File: src/rtl/uart_pkg.sv
// Shared UART definitions: parity modes, receiver FSM states, width helper.
package uart_pkg;

    localparam int PAR_NONE = 0;
    localparam int PAR_EVEN = 1;
    localparam int PAR_ODD  = 2;

    // 12 MHz system clock / 230400 baud used by the LD19 lidar link
    localparam int CLK_DIV_LD19 = 52;

    typedef enum logic [2:0] {
        IDLE,
        START,
        DATA,
        PARITY,
        STOP,
        WAIT_HIGH
    } rx_state_t;

    // Bits needed to hold 0..value-1, never less than 1
    function automatic int clog2(input int value);
        int r;
        int v;
        r = 0;
        v = value - 1;
        while (v > 0) begin
            r = r + 1;
            v = v >> 1;
        end
        return (r < 1) ? 1 : r;
    endfunction

endpackage

File: src/rtl/uart_rx_sync.sv
// Two-flop synchroniser for an idle-high asynchronous serial line.
module uart_rx_sync (
    input  logic clk,
    input  logic reset,
    input  logic rx,
    output logic rx_s
);

    logic meta;

    // Both flops come out of reset at the idle level so no false start edge is seen
    always_ff @(posedge clk) begin
        if (reset) begin
            meta <= 1'b1;
            rx_s <= 1'b1;
        end else begin
            meta <= rx;
            rx_s <= meta;
        end
    end

endmodule

File: src/rtl/uart_rx_frame.sv
// Parametrised UART receiver with glitch-rejecting start, parity/framing checks and
// a valid/ready holding register. Define UART_RX_MAJORITY_EN for 2-of-3 bit voting.
module uart_rx_frame
    import uart_pkg::*;
#(
    parameter int CLK_DIV   = CLK_DIV_LD19,
    parameter int DATA_BITS = 8,
    parameter int PARITY    = PAR_NONE,
    parameter int STOP_BITS = 1
) (
    input  logic                 clk,
    input  logic                 reset,
    input  logic                 rx,
    output logic [DATA_BITS-1:0] out_data,
    output logic                 out_valid,
    input  logic                 out_ready,
    output logic                 out_frame_err,
    output logic                 out_parity_err,
    output logic                 out_overrun,
    output logic                 busy
);

    localparam int CNT_W = clog2(CLK_DIV);
    localparam int IDX_W = clog2(DATA_BITS);
    localparam int HALF  = CLK_DIV / 2;

    localparam logic [CNT_W-1:0] BIT_END   = CNT_W'(CLK_DIV - 1);
    localparam logic [CNT_W-1:0] HALF_END  = CNT_W'(HALF - 1);
    localparam logic [IDX_W-1:0] LAST_DATA = IDX_W'(DATA_BITS - 1);
    localparam logic [IDX_W-1:0] LAST_STOP = IDX_W'(STOP_BITS - 1);

    logic rx_s;
    logic rx_t;    // level used for edge/idle detection
    logic rx_bit;  // value taken at a sample point

    uart_rx_sync u_sync (
        .clk  (clk),
        .reset(reset),
        .rx   (rx),
        .rx_s (rx_s)
    );

`ifdef UART_RX_MAJORITY_EN
    logic rx_d1;
    logic rx_d2;

    always_ff @(posedge clk) begin
        if (reset) begin
            rx_d1 <= 1'b1;
            rx_d2 <= 1'b1;
        end else begin
            rx_d1 <= rx_s;
            rx_d2 <= rx_d1;
        end
    end

    // The whole bit timeline runs one cycle behind rx_s, so at each sample tick
    // rx_d2/rx_d1/rx_s are the values at target-1/target/target+1.
    assign rx_t   = rx_d1;
    assign rx_bit = (rx_s & rx_d1) | (rx_s & rx_d2) | (rx_d1 & rx_d2);
`else
    assign rx_t   = rx_s;
    assign rx_bit = rx_s;
`endif

    rx_state_t            state, state_d;
    logic [CNT_W-1:0]     cnt, cnt_d;
    logic [IDX_W-1:0]     idx, idx_d;
    logic [DATA_BITS-1:0] shreg, shreg_d;
    logic                 par_err, par_err_d;
    logic                 frm_err, frm_err_d;
    logic                 post;
    logic                 tick;

    assign tick = (cnt == BIT_END);
    assign busy = (state != IDLE);

    always_ff @(posedge clk) begin
        if (reset) begin
            state   <= IDLE;
            cnt     <= '0;
            idx     <= '0;
            shreg   <= '0;
            par_err <= 1'b0;
            frm_err <= 1'b0;
        end else begin
            state   <= state_d;
            cnt     <= cnt_d;
            idx     <= idx_d;
            shreg   <= shreg_d;
            par_err <= par_err_d;
            frm_err <= frm_err_d;
        end
    end

    always_comb begin
        state_d   = state;
        cnt_d     = cnt + 1'b1;
        idx_d     = idx;
        shreg_d   = shreg;
        par_err_d = par_err;
        frm_err_d = frm_err;
        post      = 1'b0;

        case (state)
            IDLE: begin
                cnt_d = '0;
                if (!rx_t) state_d = START;
            end

            // Start bit is re-checked at its centre; a high level there was a glitch
            START: begin
                if (cnt == HALF_END) begin
                    cnt_d     = '0;
                    idx_d     = '0;
                    par_err_d = 1'b0;
                    frm_err_d = 1'b0;
                    state_d   = rx_bit ? IDLE : DATA;
                end
            end

            DATA: begin
                if (tick) begin
                    cnt_d   = '0;
                    shreg_d = {rx_bit, shreg[DATA_BITS-1:1]};
                    if (idx == LAST_DATA) begin
                        idx_d   = '0;
                        state_d = (PARITY != PAR_NONE) ? uart_pkg::PARITY : STOP;
                    end else begin
                        idx_d = idx + 1'b1;
                    end
                end
            end

            uart_pkg::PARITY: begin
                if (tick) begin
                    cnt_d     = '0;
                    par_err_d = ((^shreg) ^ rx_bit) != (PARITY == PAR_ODD);
                    state_d   = STOP;
                end
            end

            // A low final stop bit means break or misframing: wait for the line to
            // go high so a held-low line cannot produce a stream of words.
            STOP: begin
                if (tick) begin
                    cnt_d     = '0;
                    frm_err_d = frm_err | ~rx_bit;
                    if (idx == LAST_STOP) begin
                        post    = 1'b1;
                        idx_d   = '0;
                        state_d = rx_bit ? IDLE : WAIT_HIGH;
                    end else begin
                        idx_d = idx + 1'b1;
                    end
                end
            end

            WAIT_HIGH: begin
                cnt_d = '0;
                if (rx_t) state_d = IDLE;
            end

            default: state_d = IDLE;
        endcase
    end

    // Holding register: a new word always wins, even over an unaccepted one
    always_ff @(posedge clk) begin
        if (reset) begin
            out_valid      <= 1'b0;
            out_data       <= '0;
            out_frame_err  <= 1'b0;
            out_parity_err <= 1'b0;
            out_overrun    <= 1'b0;
        end else if (post) begin
            out_valid      <= 1'b1;
            out_data       <= shreg;
            out_frame_err  <= frm_err_d;
            out_parity_err <= par_err;
            out_overrun    <= out_valid && !out_ready;
        end else if (out_valid && out_ready) begin
            out_valid <= 1'b0;
        end
    end

endmodule

File: config.mk
export PLATFORM = ihp-sg13g2
export DESIGN_NAME = uart_rx_frame
export DESIGN_NICKNAME = d
export VERILOG_FILES = /design/src/rtl/uart_pkg.sv /design/src/rtl/uart_rx_sync.sv /design/src/rtl/uart_rx_frame.sv
export SDC_FILE = /design/constraint.sdc
export NUM_CORES = 1
export LEC_CHECK = 0
export ABC_AREA = 0
export BUFFER_PORTS_ARGS = -buffer_cell sg13g2_buf_2
export CAP_MARGIN = 20
export CORE_UTILIZATION = 32
export CTS_CLUSTER_SIZE = 7
export DETAILED_ROUTE_END_ITERATION = 12
export SYNTH_ARGS = -nofsm -noshare
export SYNTH_HDL_FRONTEND = slang
export SYNTH_SLANG_ARGS = --single-unit
File: constraint.sdc
create_clock -name clk -period 3.39 [get_ports clk]
set_input_delay 0 -clock clk [delete_from_list [all_inputs] [get_ports clk]]
set_output_delay 0 -clock clk [all_outputs]
set_load 0.005 [all_outputs]
; Word-level counts from Yosys, hierarchy flattened
; Cells that the tools add are included.
[totals]
reg_bits = 36
out_inout_bits = 13
wordCells = 81
[classes]
add_sub_neg = 2
eq_ne = 16
muxes = 31
n_bitwise = 3
n_reduce_logical = 16
[op_table]
columns = cell, n
row1 = 3-bit 2-to-1 mux, 14
row2 = 3-bit case mux with 6 select lines, 1
row3 = 6-bit case mux with 3 select lines, 1
row4 = 2-bit inequality test (second input constant), 7
row5 = 6-bit 2-to-1 mux, 2
row6 = 3-bit equality test (second input constant), 3
row7 = 1-bit 2-to-1 mux, 9
row8 = 3-bit case mux with 3 select lines, 1
row9 = 8-bit AND reduction, 1
row10 = 8-bit XOR reduction, 1
row11 = 6-bit by 1-bit adder with 6-bit output (second input constant), 1
row12 = 3-bit by 2-bit equality test with 1-bit output (second input constant), 2
row13 = 6-bit by 5-bit equality test with 1-bit output (second input constant), 1
row14 = 6-bit equality test (second input constant), 1
row15 = 3-bit logical NOT, 2
row16 = 3-bit nonzero test, 2
row17 = 1-bit case mux with 2 select lines, 2
row18 = 4-bit AND reduction, 1
row19 = 2-bit nonzero test, 2
row20 = 3-bit by 1-bit adder with 3-bit output (second input constant), 1
row21 = 3-bit by 1-bit equality test with 1-bit output (second input constant), 1
row22 = 3-bit AND reduction, 1
row23 = 3-bit OR reduction, 1
row24 = 1-bit logical AND, 2
row25 = other kinds (8), 8

; Depth between registers and ports, before layout
; Gate-level depths: netlist of run 1.
[logic_depth]
word_depth = 5
mapped_depth = 8

; Modules after synthesis
; From an unflattened synthesis of run 1, not the netlist that was laid out.
[unflattened]
cells_unflattened = 226
area_unflattened_um2 = 3648.6
[modules_own_cells]
columns = module, instances, cells_per_inst, area_per_inst_um2
row1 = uart_rx_frame, 1, 221, 3525.3
row2 = uart_rx_sync, 1, 5, 123.4

; Least setup slack after synthesis of run 1
; Ideal clock, no wire load.
[synth_timing]
kind = register -> register
start = reg cnt[0]
end = reg out_frame_err
setup_time_ns = 0.126
arrival_ns = 1.049
t_required_ns = 3.264
setup_slack_ns = 2.215
stages_incl_launch_ff = 7
n_path_buf = 1
synth_period_minus_slack_ns = 1.175
cell_sequence = dfrbpq_1 and2_2 buf_8 nand3_1 nor4_2 nand2b_1 a21oi_1
[synth_between]
elab_chain_len = 3
word_cells_on_any_way = 7
[synth_rtl]
columns = element, line_no
row1 = from (decl), uart_rx_frame.sv:67  ; logic [CNT_W-1:0] cnt, cnt_d;
row2 = from (signal assigned), uart_rx_frame.sv:88  ; cnt <= cnt_d;
row3 = 6-bit equality test or 6-bit by 5-bit equality test with 1-bit output (tied branches), "uart_rx_frame.sv:75, uart_rx_frame.sv:113"
row4 = 1-bit 2-to-1 mux (on tied branches), "uart_rx_frame.sv:146, uart_rx_frame.sv:113"
row5 = 1-bit case mux with 2 select lines or 1-bit 2-to-1 mux (tied branches), uart_rx_frame.sv:105  ; case (state)
row6 = to (signal assigned), uart_rx_frame.sv:179  ; out_frame_err <= frm_err_d;
row7 = to (decl), uart_rx_frame.sv:17  ; output logic out_frame_err,
; Several ways; a longest one is shown, not always the timed one.
; A chain may end at the register's enable or synchronous reset.

; Worst setup path in the final report of run 1
[layout_timing]
start = reg state[2]
end = reg out_data[5]
[layout_between]
elab_chain_len = 2
[layout_rtl]
columns = element, line_no
row1 = from (decl), uart_rx_frame.sv:66  ; rx_state_t state, state_d;
row2 = from (signal assigned), uart_rx_frame.sv:87  ; state <= state_d;
row3 = 3-bit equality test, uart_rx_frame.sv:105
row4 = 1-bit 2-to-1 mux, uart_rx_frame.sv:105
row5 = to (signal assigned), uart_rx_frame.sv:178  ; out_data <= shreg;
row6 = to (decl), uart_rx_frame.sv:14  ; output logic [DATA_BITS-1:0] out_data,
; No other way between the ends.

==> impl_summary.txt, run 1 <==
----------------------------------------------------
[Run status]
  Result of the run ... complete, no violations

[Clock network]
  Post_cts resized ... 0
  Setup fix buffers added after clock tree synthesis ... 0
  TritonCTS sink count ... 36
  Root cell of the clock tree ... buf_4
  Maximum clock path buffer count ... 2
  Clock tree from TritonCTS ... built
  Clock-pin slew on the worst setup and hold paths ... ~0.04 ns
  Worst-skew pair later-pin latency ... 0.23 ns
  Number of buffers inserted during clock tree synthesis ... 9
  CTS HTree Levels ... 3
  Hold bufs inserted after CTS ... 3

[Logic synthesis]
  FF+latch count, synth ... 36
  Yosys warnings ... 1
  Synthesized area ... 3556 um^2
  Most used standard cell by instance count after synthesis ... nand2_1
  Commonest cells in the synthesized netlist ... nand2_1, dfrbpq_1, a21oi_1
  Share of the synthesized area in the top cell type ... 0.4959
  Number of distinct library cell variants in the gate-level netlist after synthesis ... 32
  Cell types occupying the most area after synthesis ... dfrbpq_1, nand2_1, a21oi_1
  Most frequently used flop master after synthesis ... dfrbpq_1
  Most area-hungry cell type in the Yosys netlist ... dfrbpq_1
  Average footprint of a synthesized cell ... 15.67 um^2
  Post-synthesis sequential area ratio ... 0.4959
  Synthesized netlist cell count ... roughly 230

[Power]
  Part of the power in combinational logic ... 0.167
  Cell-internal power ... 765.2 uW
  Clock network fraction of total power ... 0.207
  Sequential power share ... 0.627
  LEAKAGE ... about 0.42 uW
  IR drop worst, VDD ... 1530 uV
  Switch Pwr ... 212.9 uW
  P per Cell Area ... 236.5 nW/um^2
  Switching Fraction ... 0.2176

[Floorplan]
  Die extent in x ... roughly 140 um
  DIE AREA ... 19,720 um^2
  Placement row count ... 27
  Vertical die dimension ... 140.4 um
  Placeable core region ... 10,730 um^2
  Top Ports ... 17
  Well-tap cell count ... 0
  Initial core utilization ... 0.3315

[Global route]
  Via count of the first global-routing pass ... about 1.6k
  Antenna violations before repair ... 0
  Remaining global-route overflow ... 0
  Wire length of the first global-routing pass ... 9590 um
  Pin count of the biggest net entering global routing ... 9
  Total global-route track usage ... 0.04302

[Timing]
  Count of final setup violators ... 0
  Worst slew pin tran ... roughly 0.32 ns
  Headroom to the max-slew limit ... 0.8740
  Setup repair after global routing missed its margin ... false
  Maximum clock frequency ... ~700 MHz
  Slack of the critical path ... 1.944 ns
  Largest clock skew in the final design ... 0.004950 ns
  Total negative slack ... 0 ns
  Minimum period implied by the final worst setup slack ... about 1.4 ns
  Final Hold Viols ... 0
  Pins over their slew limit ... 0
  Number of max-fanout violations in the final report ... 0
  Post-Route Hold Slack ... 0.2925 ns
  Final clock period utilization by the worst path ... 0.4266

[Setup path]
  Biggest cell delay along the critical path ... 0.33 ns
  Worst setup path category ... register to register
  Critical Path AT ... 1.55 ns
  R2R Path Start ... state[2]
  Type of element capturing the critical path ... register
  Cell count of the worst reg-to-reg path ... 6
  Critical Path Start Type ... register
  Reg-to-reg endpoint ... out_data[5]
  Maximum fanout count along the critical path ... 8
  Cell-by-cell listing of the critical path ... inv_1 -> nor4_1 -> nand3_1 -> buf_1 -> nand2_1 -> a21oi_1
  Register-to-register setup slack ... 1.94 ns
  WP data required ... between 3 and 4 ns
  Slowest stage cell, crit path ... nand3_1

[Final layout]
  P&R area growth vs syn ... 16.33%
  Diodes inserted ... 0
  Non-filler instance count after layout ... approximately 290
  Proportion of layout cells with a drive suffix above 1 ... 0.1020
  Post-layout nets ... about 300

[Route]
  Final routed DRC violation total ... 0
  Detail-routed via count per cell ... 5.626
  Metal2 layer wirelength in the final routing ... 3194 um
  Post-detailed-routing wire length ... approximately 5900 um
  Routed wl Metal3 ... 2596 um
  Number of detailed-route iterations in the first pass ... 4
  DRC violation total after the first TritonRoute iteration ... approximately 140
  Metal4 WL ... roughly 94 um
  Post-DRT Antenna Nets ... 0
  Post-detailed-route wirelength per cell ... 20.02 um
  Total vias in the final route ... 1,654

[Placement]
  Number of I/O port buffers ... 16
  Cell count after placement ... 278
  Post-placement worst setup slack ... 2.009 ns
  Routability Congestion ... 0.4503
  Post-detail-place hpwl ... 4387 um

[Worst hold path]
  Worst hold path endpoint ... out_frame_err
  Launch point of the worst hold path ... out_frame_err
  Path type of the worst min-delay path ... register to register
  Hold Crit Depth ... 2

[Flow run]
  Total of max-cap violations ... 0

----------------------------------------------------
==> area by class of cell <==
cell class	count	area (um^2)
fill	709	6592
sequential	36	1764
multi-input combinational	171	1640
timing repair buffer	31	281.2
tie	36	261.3
clock buffer	9	130.6
inverter	7	38.10
clock inverter	4	21.77
==> state kept, by name (all words and copies together), names as in the netlist <==
name            count
out_overrun         1
u_sync.rx_s         1
par_err             1
out_valid           1
idx                 3
state               3
cnt                 6
out_data            8
frm_err             1
shreg               8
out_parity_err      1
out_frame_err       1
u_sync.meta         1
==> per-layer routing <==
metal   global-route usage  share of wire
Metal5                   0              0
Metal2              0.1097           0.54
Metal4           0.0009436          0.016
Metal3             0.06663           0.44
==> per-stage QoR <==
step	total power, uW	cell area (um^2)	utilization
floorplan	739.1	3810	-
global placement	776.4	3935	0.3668
detailed placement	777.7	3935	0.3668
CTS	985.0	4137	0.3856
global route	1021	4137	0.3856
finish	978.6	4137	0.3856
==> worst max-delay path by stage <==
stage                    end  depth (start not counted)  slack, ns  startpoint
4_1_cts          out_data[5]                          6       1.99    state[2]
6_report         out_data[5]                          6       1.94    state[2]
3_3_place_gp     out_data[2]                          6       2.03    state[2]
3_5_place_dp     out_data[2]                          6       2.01    state[2]
2_1_floorplan  out_frame_err                          6       2.21      cnt[0]
5_1_grt          out_data[2]                          6       1.83    state[2]
==> placed cells by master, fill, tap and decap left out <==
master,netlist,final
nor2b_2,2,2
inv_1,7,11
buf_2,2,16
nand2_1,43,43
nand2b_1,7,7
o21ai_1,8,8
nor4_2,1,1
nand4_1,4,4
dfrbpq_1,36,36
or2_1,6,6
mux2_1,2,2
mux2_2,1,1
and2_2,1,1
and4_1,1,1
xor2_1,3,3
buf_1,9,12
nand3_1,13,13
tiehi,1,36
xnor2_1,9,9
nor4_1,3,3
a21o_1,1,1
a221oi_1,5,5
nor2b_1,3,3
and3_1,1,1
and2_1,5,5
a22oi_1,2,2
nor2_1,12,12
nand3b_1,3,3
buf_4,0,9
dlygate4sd3_1,0,3
or4_1,1,1
nor3_1,6,6
a21oi_1,28,28
==> power by group through the flow <==
| stage | sequential (uW) | combinational (uW) | clock [uW] |
|---|---|---|---|
| after global routing | 615 | 180 | 225 |
| after detailed placement | 620 | 158 | 0 |
| after global placement | 619 | 157 | 0 |
| after floorplan | 611 | 128 | 0 |
| after CTS | 613 | 161 | 211 |
| final | 613 | 163 | 202 |
==> critical path: cells and delay by family (launching register included) <==
family | cells | cell delay [ns]
AND/OR/NAND/NOR | 3 | 0.68
buffers and inverters | 2 | 0.34
flip-flops | 1 | 0.25
AO/OA/AOI/OAI | 1 | 0.06
==> cells by family after synthesis <==
group | share of synthesized area
mux | 0.01582
flops | 0.4959
compound gates | 0.1219
simple gates | 0.2745
buf+inv | 0.04082
other cells | 0.002041
xor+xnor | 0.04898
No activity file was read; power rests on OpenSTA's default activity.
==> run 2, diff against run 1 <==
==> constraint.sdc (replaced) <==
create_clock -name clk -period 1.2 [get_ports clk]
set_input_delay 0 -clock clk [delete_from_list [all_inputs] [get_ports clk]]
set_output_delay 0 -clock clk [all_outputs]
set_load 0.005 [all_outputs]
==> run 2 against run 1 <==
Against the previous run: cell count up 10%; worst setup slack worse by 1.9 ns; critical path depth up 1; via count up 5.2%; sequential share of layout area down 2.6 points; critical endpoint is now state[0]; largest cell class unchanged; largest power group unchanged; highest routed layer unchanged.
==> impl_summary.txt, run 2 (synthesis gave the netlist of run 1 again) <==
----------------------------------------------------
[Power]
  LEAKAGE ... 0.4052 uW
  P per Cell Area ... 635.9 nW/um^2
  IR drop worst, VDD ... 5531 uV

[Setup path]
  R2R Path Start ... cnt[0]
  Cell-by-cell listing of the critical path ... buf_2 -> nand2b_1 -> or4_1 -> a22oi_1 -> buf_2 -> and2_1 -> a221oi_1
  Worst setup path category ... register to register
  Type of element capturing the critical path ... register
  Register-to-register setup slack ... ~0.013 ns
  WP data required ... between 1 and 1.5 ns
  Biggest cell delay along the critical path ... 0.24 ns
  Maximum fanout count along the critical path ... 4
  Slowest stage cell, crit path ... or4_1
  Critical Path Start Type ... register
  Critical Path AT ... 1.28 ns
  Critical Path End ... state[0]
  Cell count of the worst reg-to-reg path ... 7
  Reg-to-reg endpoint ... state[0]
  Start point of the critical path ... cnt[0]
  Critical Path Most Common Cell ... buf_2

[Final layout]
  P&R area growth vs syn ... 24.39%
  Area of the multi-input gates ... 1646 um^2
  Registers with the highest flip-flop counts ... out_data x8, shreg x8, cnt x6
  Most common cell after layout, fill and taps aside ... nand2_1
  Non-filler instance count after layout ... 324
  Final Util ... 0.4123
  Diodes inserted ... 0
  Proportion of layout cells with a drive suffix above 1 ... 0.1481
  Fill cell total of the finished layout ... slightly above 700
  Most frequent cells in the layout ... nand2_1, tiehi, dfrbpq_1
  Area occupied by registers ... 1769 um^2
  Post-layout nets ... ~330

[Global route]
  GR Util Metal4 ... 0
  Pin count of the biggest net entering global routing ... 9
  Most Crowded Layer GR ... Metal2
  Metal3 layer usage reported by global route ... 0.07202
  Wire length of the first global-routing pass ... 9914 um
  Total global-route track usage ... 0.04379
  Antenna violations before repair ... 0
  Via count of the first global-routing pass ... roughly 1.8k
  Remaining global-route overflow ... 0
  Metal2 layer usage reported by global route ... 0.1071

[Placement]
  Number of I/O port buffers ... 16
  Post-detail-place hpwl ... 4610 um
  Routability Congestion ... about 0.45
  Cell count after placement ... 301

[Timing]
  Pins over their slew limit ... 0
  Headroom to the max-slew limit ... 0.9254
  Minimum period implied by the final worst setup slack ... between 1 and 1.5 ns
  Setup repair after global routing missed its margin ... true
  Worst slew pin tran ... 0.1871 ns
  Final clock period utilization by the worst path ... 0.9890
  Final Hold Viols ... 0
  Number of max-fanout violations in the final report ... 0
  Largest clock skew in the final design ... 0.005412 ns
  Count of final setup violators ... 0
  Maximum clock frequency ... approximately 840 MHz

[Route]
  Post-detailed-routing wire length ... approximately 6000 um
  Number of detailed-route iterations in the first pass ... 4
  Post-DRT Antenna Nets ... 0
  Total vias in the final route ... 1,740
  Detail-routed via count per cell ... 5.370
  Final routed DRC violation total ... 0
  Post-detailed-route wirelength per cell ... roughly 19 um
  DRC violation total after the first TritonRoute iteration ... about 160

[Clock network]
  Number of buffers inserted during clock tree synthesis ... 9
  Clock-pin slew on the worst setup and hold paths ... 0.04 ns
  CTS HTree Levels ... 3
  Worst-skew pair later-pin latency ... around 0.22 ns
  TritonCTS sink count ... 36
  Clock tree from TritonCTS ... built
  Root cell of the clock tree ... buf_4
  Maximum clock path buffer count ... 2

[Floorplan]
  Placement row count ... 27
  Vertical die dimension ... 140.4 um
  Placeable core region ... 10,730 um^2
  Die extent in x ... 140.4 um
  Top Ports ... 17
  Initial core utilization ... 0.3315
  DIE AREA ... 19,720 um^2
  Well-tap cell count ... 0

[Worst hold path]
  Hold Crit Depth ... 2
  Path type of the worst min-delay path ... primary input to register

[Run status]
  Result of the run ... complete, no violations

[Flow run]
  Total of max-cap violations ... 0

----------------------------------------------------
-- run 2: changes by cell type in the layout (fill, tap and decap cells not counted), moves of 2 or more --
| cell | change |
|---|---|
| buf_1 | +19 |
| buf_4 | +3 |
| buf_2 | +7 |
| buf_8 | +2 |
| dfrbpq_2 | +3 |
| dfrbpq_1 | -3 |
-- run 2: per-stage QoR --
step | setup slack (ns) | hold slack (ns) | instance area [um^2] | total power, uW | setup TNS (ns)
floorplan | 0.02478 | 0.1052 | 3810 | 2088 | 0
detailed placement | -0.01626 | 0.1680 | 4135 | 2232 | -0.05095
global placement | -0.001408 | 0.1691 | 4135 | 2231 | -0.001408
global route | -0.07239 | 0.01327 | 4424 | 2968 | -0.1839
finish | 0.01316 | 0.02157 | 4424 | 2813 | 0
CTS | 0.005338 | 0.01204 | 4322 | 2799 | 0
-- run 2: worst min path at each step --
stage / to / slack [ns] / start
3_5_place_dp: u_sync.meta / 0.17 / rx
6_report: u_sync.rx_s / 0.02 / reset
4_1_cts: u_sync.rx_s / 0.01 / reset
2_1_floorplan: u_sync.meta / 0.11 / rx
3_3_place_gp: u_sync.meta / 0.17 / rx
5_1_grt: u_sync.rx_s / 0.01 / reset
-- run 2: layout make-up --
cell class                      count  share of cell area
Sequential cell                    36              0.3999
Multi-Input combinational cell    171              0.3720
Timing Repair Buffer               61              0.1259
Tie cell                           36             0.05906
Clock buffer                        9             0.02953
Inverter                            7            0.008614
Clock inverter                      4            0.004922
-- run 2: routing by layer --
metal	wire, um	vias to the layer above
Metal2	3404	756
Metal5	0	-
Metal1	-	962
Metal4	105	0
Metal3	2607	22
-- run 2: critical path: cells and delay by family (launching register included) --
kind            cells  cell delay [ns]
simple gates        3             0.42
buf+inv             2             0.22
compound gates      2             0.24
flops               1             0.18
-- run 2: what timing repair did --
| item | in CTS | in global routing |
|---|---|---|
| hold buffers | 2 | 0 |
| hold endpoints to repair | 2 | 0 |
| pin swaps | 1 | 9 |
| resized for setup | 1 | 12 |
| setup endpoints to repair | 11 | 25 |
| setup buffers | 0 | 8 |
-- run 2: power breakdown --
group,internal (uW),switching [uW]
Combinational,235,287
Clock,284,276
Sequential,1690,41.9
Total,2210,605
==> run 3, diff against run 2 <==
--- a/config.mk
+++ b/config.mk
@@ -6,11 +6,14 @@
 export NUM_CORES = 1
 export LEC_CHECK = 0
 export ABC_AREA = 0
+export ABC_CLOCK_PERIOD_IN_PS = 1200
 export BUFFER_PORTS_ARGS = -buffer_cell sg13g2_buf_2
 export CAP_MARGIN = 20
-export CORE_UTILIZATION = 32
+export CORE_UTILIZATION = 53
 export CTS_CLUSTER_SIZE = 7
 export DETAILED_ROUTE_END_ITERATION = 12
+export MAX_ROUTING_LAYER = Metal4
+export PLACE_DENSITY = 0.77
 export SYNTH_ARGS = -nofsm -noshare
 export SYNTH_HDL_FRONTEND = slang
 export SYNTH_SLANG_ARGS = --single-unit
==> run 3 against run 2 <==
Against the previous run: the run now ends with negative setup slack unresolved; non-clock buffer count down 4; via count up 1.3%; critical endpoint is now state[2]; cell area is 0.21% lower; highest routed layer unchanged; cell count is 1.2% lower.
==> impl_summary.txt, run 3 (synthesis gave the netlist of run 1 again) <==
----------------------------------------------------
[Floorplan]
  Placement row count ... 21
  Top Ports ... 17
  Placeable core region ... 6477 um^2
  Initial core utilization ... 0.5490
  DIE AREA ... 13,670 um^2
  Vertical die dimension ... between 100 and 150 um
  Die extent in x ... 116.9 um
  Well-tap cell count ... 0

[Timing]
  Slack of the critical path ... -0.001399 ns
  Maximum clock frequency ... 832.4 MHz
  Pins over their slew limit ... 0
  Final Hold Viols ... 0
  Number of max-fanout violations in the final report ... 0
  Post-Route Hold Slack ... 0.01032 ns
  Largest clock skew in the final design ... approximately 0.012 ns
  Minimum period implied by the final worst setup slack ... 1.201 ns
  Worst slew pin tran ... about 0.22 ns
  Setup repair after global routing missed its margin ... true
  Count of final setup violators ... 1
  Headroom to the max-slew limit ... 0.9121
  Final clock period utilization by the worst path ... 1.001

[Final layout]
  Most frequent cells in the layout ... nand2_1, tiehi, dfrbpq_1, buf_1, a21oi_1
  Registers with the highest flip-flop counts ... out_data x8, shreg x8, cnt x6
  Area of the multi-input gates ... approximately 1700 um^2
  Area occupied by registers ... ~1800 um^2
  P&R area growth vs syn ... 24.13%
  Area of all placed cells without fillers ... 4414 um^2
  Fill cell total of the finished layout ... 337
  Proportion of layout cells with a drive suffix above 1 ... 0.1750
  Post-layout nets ... 322
  Diodes inserted ... 0

[Worst hold path]
  Hold Crit Depth ... 3
  Worst hold path endpoint ... out_valid
  Path type of the worst min-delay path ... primary input to register
  Launch point of the worst hold path ... out_ready

[Global route]
  Remaining global-route overflow ... 0
  Total global-route track usage ... 0.08987
  Pin count of the biggest net entering global routing ... 9
  Antenna violations before repair ... 0
  Wire length of the first global-routing pass ... 10,040 um
  Via count of the first global-routing pass ... roughly 1.8k

[Route]
  Post-detailed-routing wire length ... 6237 um
  Post-detailed-route wirelength per cell ... ~20 um
  Metal4 WL ... ~320 um
  Routed wl Metal3 ... 2537 um
  Metal2 layer wirelength in the final routing ... 3384 um
  Final routed DRC violation total ... 0
  Post-DRT Antenna Nets ... 0
  Total vias in the final route ... approximately 1.8k
  Detail-routed via count per cell ... 5.509
  Number of detailed-route iterations in the first pass ... 4
  DRC violation total after the first TritonRoute iteration ... roughly 120

[Setup path]
  Register-to-register setup slack ... -0.001 ns
  WP data required ... 1.28 ns
  Worst setup path category ... register to register
  Critical Path AT ... 1.28 ns
  Critical Path Most Common Cell ... nand3_1
  Start point of the critical path ... cnt[5]
  R2R Path Start ... cnt[5]
  Reg-to-reg endpoint ... state[2]
  Biggest cell delay along the critical path ... around 0.20 ns
  Maximum fanout count along the critical path ... 5
  Cell count of the worst reg-to-reg path ... 7
  Type of element capturing the critical path ... register
  Cell-by-cell listing of the critical path ... nor2b_2 -> nand3_1 -> buf_1 -> a22oi_1 -> buf_2 -> nand3_1 -> a221oi_1
  Slowest stage cell, crit path ... dfrbpq_2
  Critical Path Start Type ... register

[Flow run]
  Total of max-cap violations ... 0

[Run status]
  Violations in the final reports ... negative setup slack
  Result of the run ... finished, violations left

[Clock network]
  Worst-skew pair later-pin latency ... 0.23 ns
  Number of buffers inserted during clock tree synthesis ... 9
  CTS HTree Levels ... 3
  TritonCTS sink count ... 36
  Clock-pin slew on the worst setup and hold paths ... 0.05 ns
  Clock tree from TritonCTS ... built
  Root cell of the clock tree ... buf_4
  Maximum clock path buffer count ... 2

[Placement]
  Post-Place Cell Area ... 4084 um^2
  Post-detail-place hpwl ... 4618 um
  Routability Congestion ... between 0.6 and 0.7
  Number of I/O port buffers ... 16
  Post-placement worst setup slack ... -0.004066 ns

[Power]
  Part of the power in combinational logic ... 0.180
  Switching Fraction ... 0.2167
  P per Cell Area ... 636.0 nW/um^2
  Cell-internal power ... 2199 uW
  LEAKAGE ... 0.1432 uW
  IR drop worst, VDD ... 5932 uV
  Clock network fraction of total power ... 0.200
  Sequential power share ... 0.620
  Switch Pwr ... 608.4 uW

----------------------------------------------------
==> run 3: cell count changes in the layout (fill, tap and decap cells not counted), sizes merged <==
cell,change
dlygate4sd3,-1
buf,-3
==> run 3: per-stage QoR <==
| step | util | setup TNS (ns) | total power (uW) | cells |
|---|---|---|---|---|
| 2_1_floorplan | - | 0 | 2088 | 262 |
| 3_3_place_gp | 0.6305 | 0 | 2227 | 296 |
| 3_5_place_dp | 0.6305 | -0.004066 | 2239 | 296 |
| 4_1_cts | 0.6580 | 0 | 2801 | 311 |
| 5_1_grt | 0.6815 | -0.7150 | 2948 | 320 |
| 6_report | 0.6815 | -0.001399 | 2808 | 320 |
==> run 3: worst max-delay path, delay by kind of cell, from the launching register on <==
kind,cells,cell delay (ns)
flops,1,0.20
simple gates,3,0.40
buf+inv,2,0.24
compound gates,2,0.21
==> run 3: per-layer routing <==
| metal | GRT usage | share of wire | vias up |
|---|---|---|---|
| Metal5 | - | 0 | - |
| Metal4 | 0.002086 | 0.051 | 0 |
| Metal3 | 0.09326 | 0.41 | 54 |
| Metal2 | 0.1731 | 0.54 | 755 |
| Metal1 | - | - | 954 |
==> run 3: power groups by stage <==
stage | Sequential, uW | Combinational, uW | Clock, uW
finish | 1740 | 505 | 562
global route | 1750 | 570 | 633
CTS | 1730 | 488 | 579
detailed placement | 1750 | 485 | 0
global placement | 1750 | 477 | 0
floorplan | 1730 | 361 | 0
==> run 3: cell type report <==
cell class,instances,share of cell area
Clock inverter,4,0.004932
Multi-Input combinational cell,171,0.3872
Tie cell,36,0.05919
Timing Repair Buffer,57,0.1097
Sequential cell,36,0.4007
Inverter,7,0.008631
Clock buffer,9,0.02959
==> run 3: how the worst max path moves through the flow <==
stage | end | cells past startpoint
after global routing | state[2] | 7
after detailed placement | state[0] | 6
final | state[2] | 7
after CTS | state[2] | 7
after global placement | out_data[6] | 6
after floorplan | out_frame_err | 6
==> run 3: timing repair <==
| action | in CTS | in global routing |
|---|---|---|
| resized for setup | 1 | 20 |
| hold buffers | 1 | 0 |
| setup buffers | 1 | 9 |
| pin swaps | 2 | 14 |
| setup endpoints to repair | 5 | 24 |
| endpoints found under the hold margin | 1 | 0 |
